### src/rtl/scarf_trigger_engine.sv
// -----------------------------------------------------------------------------
// scarf_trigger_engine
//
// Watches one asynchronous input and raises a trigger once a configured
// qualifying condition (edge, pulse width or idle time) has been seen a
// configured number of times. The engine produces a one-clock trigger_pulse
// and a sticky triggered flag for the capture and sample logic.
//
// Ports
//   clk                 system clock
//   rst_sync            synchronous reset, active-high
//   sig_in              asynchronous monitored signal
//   cfg_enable          arm the engine; low disarms and clears
//   cfg_positive        1 = active-high / rising leading edge, 0 = active-low
//   cfg_type[2:0]       0 EDGE, 1 WIDTH_GT, 2 WIDTH_LT, 3 WIDTH_IN, 4 IDLE
//   cfg_stage1_count    qualifying events needed to trigger (0 behaves as 1)
//   cfg_time_base[2:0]  tick period = 4^cfg_time_base clocks
//   cfg_count1[7:0]     width / idle threshold in ticks
//   cfg_count2[7:0]     upper width bound for WIDTH_IN
//   cfg_longer_no_edge  WIDTH_GT fires at threshold crossing instead of at
//                       the trailing edge
//   armed               engine is in ARMED or MEASURE
//   triggered           sticky, set together with trigger_pulse
//   trigger_pulse       one-clock trigger strobe
//   event_count[3:0]    qualifying events since arming (saturates at 15)
// -----------------------------------------------------------------------------
module scarf_trigger_engine #(
   parameter int SYNC_STAGES = 2   // must be at least 2
) (
   input  logic       clk,
   input  logic       rst_sync,
   input  logic       sig_in,
   input  logic       cfg_enable,
   input  logic       cfg_positive,
   input  logic [2:0] cfg_type,
   input  logic [3:0] cfg_stage1_count,
   input  logic [2:0] cfg_time_base,
   input  logic [7:0] cfg_count1,
   input  logic [7:0] cfg_count2,
   input  logic       cfg_longer_no_edge,
   output logic       armed,
   output logic       triggered,
   output logic       trigger_pulse,
   output logic [3:0] event_count
);

   typedef enum logic [1:0] {
      S_IDLE    = 2'd0,
      S_ARMED   = 2'd1,
      S_MEASURE = 2'd2,
      S_TRIG    = 2'd3
   } state_t;

   localparam logic [2:0] T_EDGE = 3'd0;
   localparam logic [2:0] T_WGT  = 3'd1;
   localparam logic [2:0] T_WLT  = 3'd2;
   localparam logic [2:0] T_WIN  = 3'd3;
   localparam logic [2:0] T_IDLE = 3'd4;

   state_t                   state_q, state_d;
   logic [SYNC_STAGES-1:0]   sync_q, sync_d;
   logic                     sig_dly_q, sig_dly_d;     // sig_s delayed one clock
   logic                     pos_q, pos_d;
   logic [2:0]               type_q, type_d;
   logic [3:0]               stage_q, stage_d;
   logic [2:0]               tb_q, tb_d;
   logic [7:0]               c1_q, c1_d;
   logic [7:0]               c2_q, c2_d;
   logic                     lne_q, lne_d;
   logic [13:0]              presc_q, presc_d;
   logic [7:0]               width_q, width_d;
   logic [7:0]               idle_q, idle_d;
   logic                     evt_q, evt_d;
   logic [3:0]               event_count_q, event_count_d;
   logic                     triggered_q, triggered_d;
   logic                     trigger_pulse_q, trigger_pulse_d;

   logic        sig_s, act_s, act_d, lead, trail, any_edge;
   logic        arm_now, run, tick, width_step, idle_hit, evt_c, take_evt, fire;
   logic [13:0] tick_max;
   logic [7:0]  gt_cap;
   logic [3:0]  stage_eff;

   assign sig_s    = sync_q[SYNC_STAGES-1];
   // Polarity comes from the snapshot so a live cfg_positive change is ignored.
   assign act_s    = pos_q ? sig_s : ~sig_s;
   assign act_d    = pos_q ? sig_dly_q : ~sig_dly_q;
   assign lead     = act_s & ~act_d;
   assign trail    = ~act_s & act_d;
   assign any_edge = sig_s ^ sig_dly_q;

   assign arm_now  = (state_q == S_IDLE) & cfg_enable;
   assign run      = cfg_enable & ((state_q == S_ARMED) | (state_q == S_MEASURE));

   // 4^tb - 1; tb=7 gives 16383, which needs the wider intermediate.
   assign tick_max = 14'((15'd1 << {tb_q, 1'b0}) - 15'd1);
   // Any edge forces a tick so width/idle counting starts in phase with it.
   assign tick     = any_edge | (presc_q == tick_max);

   assign width_step = act_s & tick & (width_q != 8'hFF);
   // A saturated counter (255) counts as beyond a threshold of 255.
   assign gt_cap     = (c1_q == 8'hFF) ? 8'hFF : c1_q + 8'd1;
   assign idle_hit   = tick & ~any_edge & (idle_q == c1_q);
   assign stage_eff  = (stage_q == 4'd0) ? 4'd1 : stage_q;

   // Events are registered once (evt_q) before being counted, which sets the
   // sig_in-to-trigger_pulse latency at SYNC_STAGES+1 clocks.
   assign take_evt = run & evt_q;
   assign fire     = take_evt & (({1'b0, event_count_q} + 5'd1) >= {1'b0, stage_eff});

   always_comb begin : datapath
      sync_d    = {sync_q[SYNC_STAGES-2:0], sig_in};
      sig_dly_d = sig_s;

      pos_d   = pos_q;
      type_d  = type_q;
      stage_d = stage_q;
      tb_d    = tb_q;
      c1_d    = c1_q;
      c2_d    = c2_q;
      lne_d   = lne_q;
      if (arm_now) begin
         pos_d   = cfg_positive;
         type_d  = cfg_type;
         stage_d = cfg_stage1_count;
         tb_d    = cfg_time_base;
         c1_d    = cfg_count1;
         c2_d    = cfg_count2;
         lne_d   = cfg_longer_no_edge;
      end

      if ((state_q == S_IDLE) || tick)
         presc_d = 14'd0;
      else
         presc_d = presc_q + 14'd1;

      // The leading-edge cycle is always a tick, so the width restarts at 1.
      if (arm_now)
         width_d = 8'd0;
      else if (lead)
         width_d = 8'd1;
      else if (width_step)
         width_d = width_q + 8'd1;
      else
         width_d = width_q;

      // Idle timer spans ARMED and MEASURE: it measures time since any edge.
      if ((state_q == S_IDLE) || any_edge || idle_hit)
         idle_d = 8'd0;
      else if (tick)
         idle_d = idle_q + 8'd1;
      else
         idle_d = idle_q;

      evt_c = 1'b0;
      case (type_q)
         T_EDGE: evt_c = (state_q == S_ARMED) & lead;
         T_WGT:
            if (lne_q)
               evt_c = ((state_q == S_ARMED) & lead & (gt_cap == 8'd1)) |
                       ((state_q == S_MEASURE) & width_step & (width_d == gt_cap));
            else
               evt_c = (state_q == S_MEASURE) & trail & (width_q > c1_q);
         T_WLT:  evt_c = (state_q == S_MEASURE) & trail & (width_q < c1_q);
         T_WIN:  evt_c = (state_q == S_MEASURE) & trail &
                         (width_q >= c1_q) & (width_q <= c2_q);
         T_IDLE: evt_c = idle_hit;
         default: evt_c = 1'b0;
      endcase
      evt_d = run & evt_c;

      if (!cfg_enable || (state_q == S_IDLE))
         event_count_d = 4'd0;
      else if (take_evt && (event_count_q != 4'hF))
         event_count_d = event_count_q + 4'd1;
      else
         event_count_d = event_count_q;

      trigger_pulse_d = fire;
      triggered_d     = cfg_enable & (triggered_q | fire);
   end

   always_comb begin : fsm_next
      state_d = state_q;
      if (!cfg_enable) begin
         state_d = S_IDLE;
      end else begin
         case (state_q)
            S_IDLE:    state_d = S_ARMED;
            S_ARMED:   if (fire) state_d = S_TRIG; else if (lead)  state_d = S_MEASURE;
            S_MEASURE: if (fire) state_d = S_TRIG; else if (trail) state_d = S_ARMED;
            S_TRIG:    state_d = S_TRIG;
            default:   state_d = S_IDLE;
         endcase
      end
   end

   always_comb begin : fsm_out
      armed         = (state_q == S_ARMED) || (state_q == S_MEASURE);
      triggered     = triggered_q;
      trigger_pulse = trigger_pulse_q;
      event_count   = event_count_q;
   end

   always_ff @(posedge clk) begin
      if (rst_sync) begin
         state_q         <= S_IDLE;
         sync_q          <= '0;
         sig_dly_q       <= 1'b0;
         pos_q           <= 1'b0;
         type_q          <= 3'd0;
         stage_q         <= 4'd0;
         tb_q            <= 3'd0;
         c1_q            <= 8'd0;
         c2_q            <= 8'd0;
         lne_q           <= 1'b0;
         presc_q         <= 14'd0;
         width_q         <= 8'd0;
         idle_q          <= 8'd0;
         evt_q           <= 1'b0;
         event_count_q   <= 4'd0;
         triggered_q     <= 1'b0;
         trigger_pulse_q <= 1'b0;
      end else begin
         state_q         <= state_d;
         sync_q          <= sync_d;
         sig_dly_q       <= sig_dly_d;
         pos_q           <= pos_d;
         type_q          <= type_d;
         stage_q         <= stage_d;
         tb_q            <= tb_d;
         c1_q            <= c1_d;
         c2_q            <= c2_d;
         lne_q           <= lne_d;
         presc_q         <= presc_d;
         width_q         <= width_d;
         idle_q          <= idle_d;
         evt_q           <= evt_d;
         event_count_q   <= event_count_d;
         triggered_q     <= triggered_d;
         trigger_pulse_q <= trigger_pulse_d;
      end
   end

endmodule

### config.mk
export PLATFORM = ihp-sg13g2
export DESIGN_NAME = scarf_trigger_engine
export DESIGN_NICKNAME = d
export VERILOG_FILES = /design/src/rtl/scarf_trigger_engine.sv
export SDC_FILE = /design/constraint.sdc
export NUM_CORES = 1
export LEC_CHECK = 0
export BUFFER_PORTS_ARGS = -buffer_cell sg13g2_buf_4
export CAP_MARGIN = 20
export CORE_ASPECT_RATIO = 1.1
export CORE_MARGIN = 25
export CORE_UTILIZATION = 45
export CTS_CLUSTER_DIAMETER = 40
export DETAILED_ROUTE_END_ITERATION = 12
export PLACE_DENSITY_LB_ADDON = 0.3
export SLEW_MARGIN = 15
export SYNTH_ARGS = -nofsm -noshare
export SYNTH_HDL_FRONTEND = slang
export SYNTH_SLANG_ARGS = --single-unit
### constraint.sdc
create_clock -name clk -period 2.02 [get_ports clk]
set_clock_uncertainty 0.2 [all_clocks]
set_input_delay 0.303 -clock clk [delete_from_list [all_inputs] [get_ports clk]]
set_output_delay 0.303 -clock clk [all_outputs]
set_load 0.05 [all_outputs]
==> metrics.md, run 1 <==
| Metric | Value |
|---|---|
| Cell chain of the critical path | and2_2 > nand4_1 > a221oi_1 > a21oi_1 > o21ai_1 > a21o_1 > xnor2_1 > nor4_2 > a21o_1 |
| Category of the worst setup path launch point | register |
| Total power density per cell area | 378 mW/mm2 |
| Clock Pin Slew Worst Setup and Hold Paths | 0.03 ns |
| PortBufs | 38 |
| Clock network latency to the later pin of the worst-skew pair | 0.30 ns |
| Floorplan die height | 192 um |
| Number of global-route vias before repair | 4,126 |
| CP endpoint kind | register |
| Cell area after synthesis | 0.00822 mm2 |
| Setup repair after global routing missed its margin | true |
| Maximum count of clock buffers along a single path | 2 |
| Count of filler cells inserted in the layout | 945 |
| Highest-delay cell along the critical path | sg13g2_a221oi_1 |
| Share of the synthesized area in compound gates (AO/OA/AOI/OAI) | 13.0% |
| Pins over their slew limit | 0 |
| Total of flip-flops plus latches after synthesis | 70 |
| IR Drop Worst-Case VDD | 8.23 mV |
| Cell mode on critical path | sg13g2_a21o_1 |
| Yosys warnings | 1 |
| Transition time at the pin with the least slew margin | 0.245 ns |
| Total number of tap cells | 0 |
| Clock root buffer | sg13g2_buf_8 |
| Pin count of the biggest net entering global routing | 17 |
| Routed via count divided by cell count | 5.53 |
| Xor/xnor share of the synthesized area | 8.83% |
| Count of vias placed by the detailed router | 4,128 |
| Tightest hold margin | 0.0180 ns |
| Pins over their fanout limit | 1 |
| Global-route congestion overflow total | 0 |
| Floorplan die width | 179 um |
| CTS H-tree depth | 4 |
| Peak clock frequency supported by timing | 505 MHz |
| Data arrival time of the critical path | 1.96 ns |
| Metal3 Wirelength | 6010 um |
| Worst hold path type | in2reg |
| Final setup violation count | 0 |
| Final net count | 771 |
| Proportion of synthesized area in mux cells | 0.883% |
| Top-level I/O count | 39 |
| Period Utilization, post-route | 98.0% |
| ANT cells | 0 |
| Share of post-route cells with drive strength above 1 | 9.77% |
| Cts bufs inserted | 17 |
| Gp weighted congestion | 0.484 |
| Average detailed-routed wire length per instance | 21.0 um |
| ANT nets after route | 0 |
| First-pass GRT wire length | 25,200 um |
| Data required time at the worst endpoint | 2.00 ns |
| Drt initial violations | 273 |
| Start point of the critical path | tb_q[1] |
| Global-route total usage across every layer | 6.41% |
| Largest fanout of any net on the critical path | 5 |
| Clock Sinks | 70 |
| Outcome | finished with violations |
| First-pass iteration count of the detailed router | 4 |
| Number of cell rows | 37 |
| CP max stage delay | 0.27 ns |
| Sequential cell area fraction in the yosys report | 41.7% |
| Critical path type | reg2reg |
| Antenna violations before repair | 0 |
| Largest family of logic cells by synthesized area | simple AND/OR/NAND/NOR gates |
| Metal2 WL | 8900 um |
| Min-Delay Startpoint | cfg_enable |
| Detailed-route wire length | 15,700 um |
| Rel. slew slack | 90.2% |
| Simple-gate area share of the yosys netlist | 28.3% |
| Initial cell density of the core | 45.9% |
| Worst reg2reg startpoint | tb_q[1] |
| Area growth, synth to finish | 28.9% |
| Total Power Consumption | 4.01 mW |
| DIE AREA | 0.0343 mm2 |
| Mapped Cells | 568 |
| Final HPWL from detailed placement | 12,100 um |
| Violations in the final reports | fanout limit |
| Clock tree from TritonCTS | done |
| Average size of a mapped cell | 14.5 um2 |
| Post-synth cell types | 35 |
| Layout Utilization | 59.1% |
| DR WL Metal4 | 772 um |
| Floorplan core area | 0.0179 mm2 |
| Residual DRC | 0 |
| Final number of hold-violating endpoints | 0 |
| P_leak | 525 nW |
| Minimum period implied by the final worst setup slack | 1.98 ns |
| Count of max-cap constraint violations | 0 |
[report_power, final]
group | switching, mW | internal [mW] | total [mW]
Combinational | 0.185 | 0.173 | 0.358
Sequential | 0.0289 | 1.93 | 1.96
Clock | 0.492 | 1.20 | 1.69
[cells in the final DEF (no fill, tap or decap), drive strengths merged, types with 12 or more instances in the layout]
cell and n:
nand4 13, nand2 94, dfrbpq 70, xnor2 34, a221oi 12, dlygate4sd3 30
tiehi 70, o21ai 29, inv 32, nor2 43, a21oi 48, nor2b 20
nand2b 19, buf 119, nand3 21, and2 13, xor2 16
[per-layer routing]
layer | track usage, % | share of wire (%) | vias up
Metal1 | - | - | 2247
Metal2 | 17.1 | 57 | 1749
Metal3 | 9.16 | 38 | 132
Metal4 | 0.330 | 4.9 | 0
Metal5 | 0 | 0 | -
[repair_timing]
action | in CTS | in global routing
hold buffers | 30 | 0
hold endpoints to repair | 29 | 0
setup buffers | 0 | 15
resized for setup | 0 | 8
setup endpoints to repair | 0 | 2
[cell families after synthesis]
logic type,after synthesis
multiplexers,4
AO/OA/AOI/OAI,105
XOR/XNOR,50
buffers and inverters,71
flip-flops,70
AND/OR/NAND/NOR,267
other,1
[sequential cells by signal, summed over array words and instances, names as in the netlist, 2 cells and up]
signal,cells
c2_q,8
idle_q,8
width_q,8
c1_q,8
sync_q,2
tb_q,3
stage_q,4
event_count,4
type_q,3
presc_q,14
state_q,2
[Yosys cell counts]
cell type	number	area, um2
sg13g2_nor2_1	43	312
sg13g2_a21o_1	8	102
sg13g2_and3_1	7	88.9
sg13g2_nand2b_1	19	172
sg13g2_nand3b_1	2	25.4
sg13g2_nor2b_1	20	181
sg13g2_a21oi_1	47	426
sg13g2_nand4_1	13	142
sg13g2_or2_1	5	45.4
sg13g2_dfrbpq_1	70	3430
sg13g2_and2_2	1	10.9
sg13g2_tiehi	1	7.26
sg13g2_xnor2_1	34	494
sg13g2_buf_1	28	203
sg13g2_a22oi_1	7	75.9
sg13g2_nand2_2	1	10.9
sg13g2_nand3_1	21	191
sg13g2_and2_1	12	109
sg13g2_buf_4	3	43.5
sg13g2_nor4_2	1	21.8
sg13g2_xor2_1	16	232
sg13g2_nor4_1	8	87.1
sg13g2_buf_8	4	94.3
sg13g2_or3_1	3	38.1
sg13g2_nor3_1	8	72.6
sg13g2_o21ai_1	29	263
sg13g2_mux2_1	4	72.6
sg13g2_and4_1	7	102
sg13g2_buf_2	14	127
sg13g2_nand2_1	93	675
sg13g2_or4_1	3	43.5
sg13g2_a21oi_2	1	14.5
sg13g2_inv_1	22	120
sg13g2_a21o_2	1	14.5
sg13g2_a221oi_1	12	174
[final timing paths]
path | end | slack (ns) | cells past startpoint
setup reg to reg | evt_q | 0.04 | 9
hold reg to reg | sync_q[1] | 0.06 | 1
hold / removal | state_q[0] | 0.02 | 3
setup / recovery | evt_q | 0.04 | 9
[area by class of cell]
class / count / area [um2] / area share, %
Multi-Input combinational cell: 426 / 4210 / 39.7
Tie cell: 70 / 508 / 4.79
Clock inverter: 10 / 54.4 / 0.514
Clock buffer: 17 / 749 / 7.07
Inverter: 22 / 120 / 1.13
Sequential cell: 70 / 3440 / 32.5
Timing Repair Buffer: 132 / 1520 / 14.3
[stage by stage]
step	setup WS, ns	instance area, um2	TNS, ns	instances
global route	-0.0814	10600	-0.0814	747
floorplan	0.174	8720	0	637
finish	0.0395	10600	0	747
detailed placement	0.0292	9170	0	675
CTS	0.0102	10500	0	732
global placement	0.104	9170	0	675
[critical path, delay by kind of cell, from the launching register on]
kind | cells | cell delay (ns)
xor gates and xnor gates | 1 | 0.08
AOI/OAI and AO/OA | 5 | 0.95
DFF | 1 | 0.21
and+or+nand+nor | 3 | 0.43
Note: power is estimated with default switching activity, not from simulation.
==> run 2, diff against run 1 <==
CORE_UTILIZATION = 61   (was 45)
==> metrics.md, run 2 (synthesis gave the netlist of run 1 again) <==
| Metric | Value |
|---|---|
| First-pass GRT wire length | 27,700 um |
| IR Drop Worst-Case VDD | 4.89 mV |
| CTS H-tree depth | 4 |
| Worst hold path type | reg2reg |
| Period Utilization, post-route | 97.7% |
| Gp weighted congestion | 0.492 |
| Instance area at placement | 0.00914 mm2 |
| Commonest cells after routing, fill and taps aside | sg13g2_nand2_1, sg13g2_tiehi, sg13g2_dfrbpq_1 |
| CP endpoint kind | register |
| Non-Filler Cell Area, Final | 0.0102 mm2 |
| Cell chain of the critical path | and4_2 > o21ai_1 > a221oi_1 > buf_2 > a21oi_2 > o21ai_1 > a21o_1 > xnor2_1 > nor4_2 > a21o_1 |
| Average detailed-routed wire length per instance | 23.4 um |
| DIE AREA | 0.0276 mm2 |
| Final number of hold-violating endpoints | 0 |
| CP max stage delay | 0.24 ns |
| Fin cells | 741 |
| Detailed-route wire length | 17,300 um |
| PortBufs | 38 |
| Data required time at the worst endpoint | 2.04 ns |
| Initial cell density of the core | 63.8% |
| Category of the worst setup path launch point | register |
| Most common cell after layout, fill and taps aside | sg13g2_nand2_1 |
| Outcome | finished with violations |
| Pins over their slew limit | 0 |
| Clock network latency to the later pin of the worst-skew pair | 0.34 ns |
| Count of vias placed by the detailed router | 4,491 |
| Floorplan die width | 161 um |
| ANT nets after route | 0 |
| Final setup violation count | 0 |
| Highest-delay cell along the critical path | sg13g2_dfrbpq_1 |
| Global Route Metal4 Usage | 0.635% |
| Metal2 layer usage reported by global route | 23.7% |
| First-pass iteration count of the detailed router | 5 |
| Total instance count after detailed placement | 671 |
| Maximum count of clock buffers along a single path | 2 |
| Peak clock frequency supported by timing | 506 MHz |
| P_leak | 233 nW |
| Violations in the final reports | fanout limit |
| Largest fanout of any net on the critical path | 6 |
| R2R setup slack | 0.05 ns |
| Clock tree from TritonCTS | done |
| Setup repair after global routing missed its margin | true |
| Clock Sinks | 70 |
| Routed via count divided by cell count | 6.06 |
| Transition time at the pin with the least slew margin | 0.238 ns |
| Final net count | 765 |
| Data arrival time of the critical path | 2.00 ns |
| Pins over their fanout limit | 1 |
| Global-route congestion overflow total | 0 |
| Most used routing layer | Metal2 |
| Crit path buf inv count | 1 |
| Global-route total usage across every layer | 8.74% |
| Tightest hold margin | 0.0615 ns |
| Total negative slack for setup checks | 0 ns |
| Clock root buffer | sg13g2_buf_4 |
| Area growth, synth to finish | 24.3% |
| Final HPWL from detailed placement | 12,000 um |
| Register containing the most flip-flops in the final layout | presc_q |
| Total power density per cell area | 326 mW/mm2 |
| Number of cell rows | 31 |
| CP top delay family | compound AO/OA/AOI/OAI gates |
| Global-route Metal3 utilization | 12.2% |
| Top-level I/O count | 39 |
| Floorplan core area | 0.0129 mm2 |
| Cts bufs inserted | 17 |
| Count of filler cells inserted in the layout | 521 |
| Total number of tap cells | 0 |
| Minimum period implied by the final worst setup slack | 1.97 ns |
| Antenna violations before repair | 0 |
| ANT cells | 0 |
| Number of global-route vias before repair | 4,384 |
| Clock Pin Slew Worst Setup and Hold Paths | 0.03 ns |
| Count of max-cap constraint violations | 0 |
| Max FFs per register | 14 |
| Critical path type | reg2reg |
| Share of post-route cells with drive strength above 1 | 9.99% |
| Floorplan die height | 172 um |
| Pin count of the biggest net entering global routing | 17 |
| Rel. slew slack | 90.5% |
| Residual DRC | 0 |
| Drt initial violations | 448 |
==> run 2: what timing repair did <==
item                       in CTS  in global routing
resized for setup               1                 10
pin swaps                       0                 11
hold endpoints to repair       32                  0
setup buffers                   0                 12
hold buffers                   31                  0
setup endpoints to repair       1                  3
==> run 2: layout make-up <==
cell class	count	area [um2]	share of cell area [%]
inverter	22	120	1.17
multi-input combinational	426	4220	41.3
sequential	70	3440	33.6
clock buffer	17	392	3.84
tie	70	508	4.97
clock inverter	10	54.4	0.533
timing repair buffer	126	1490	14.5
==> run 2: metrics by stage <==
stage / power (mW) / utilization (%) / setup slack, ns
after CTS: 3.31 / 78.3 / 0.0130
after global placement: 2.26 / 70.9 / 0.0722
after floorplan: 2.19 / - / 0.174
after detailed placement: 2.27 / 70.9 / -0.0197
final: 3.33 / 79.3 / 0.0455
after global routing: 3.45 / 79.3 / -0.0477
==> run 2: final timing paths <==
path,cells after the start,start,end
worst min register to register,1,sync_q[0],sync_q[1]
worst max-delay path,10,presc_q[1],evt_q
worst max register to register,10,presc_q[1],evt_q
worst min-delay path,1,sync_q[0],sync_q[1]
==> run 2: per-layer routing <==
metal / vias up / wire [um]
Metal5: - / 35
Metal4: 6 / 1420
Metal3: 218 / 6710
Metal2: 2038 / 9170
Metal1: 2229 / -
==> run 2: power breakdown <==
group | internal (mW) | total, mW | switching, mW
Combinational | 0.173 | 0.364 | 0.191
Clock | 0.612 | 1.01 | 0.398
Sequential | 1.92 | 1.96 | 0.0348
Total | 2.71 | 3.33 | 0.624
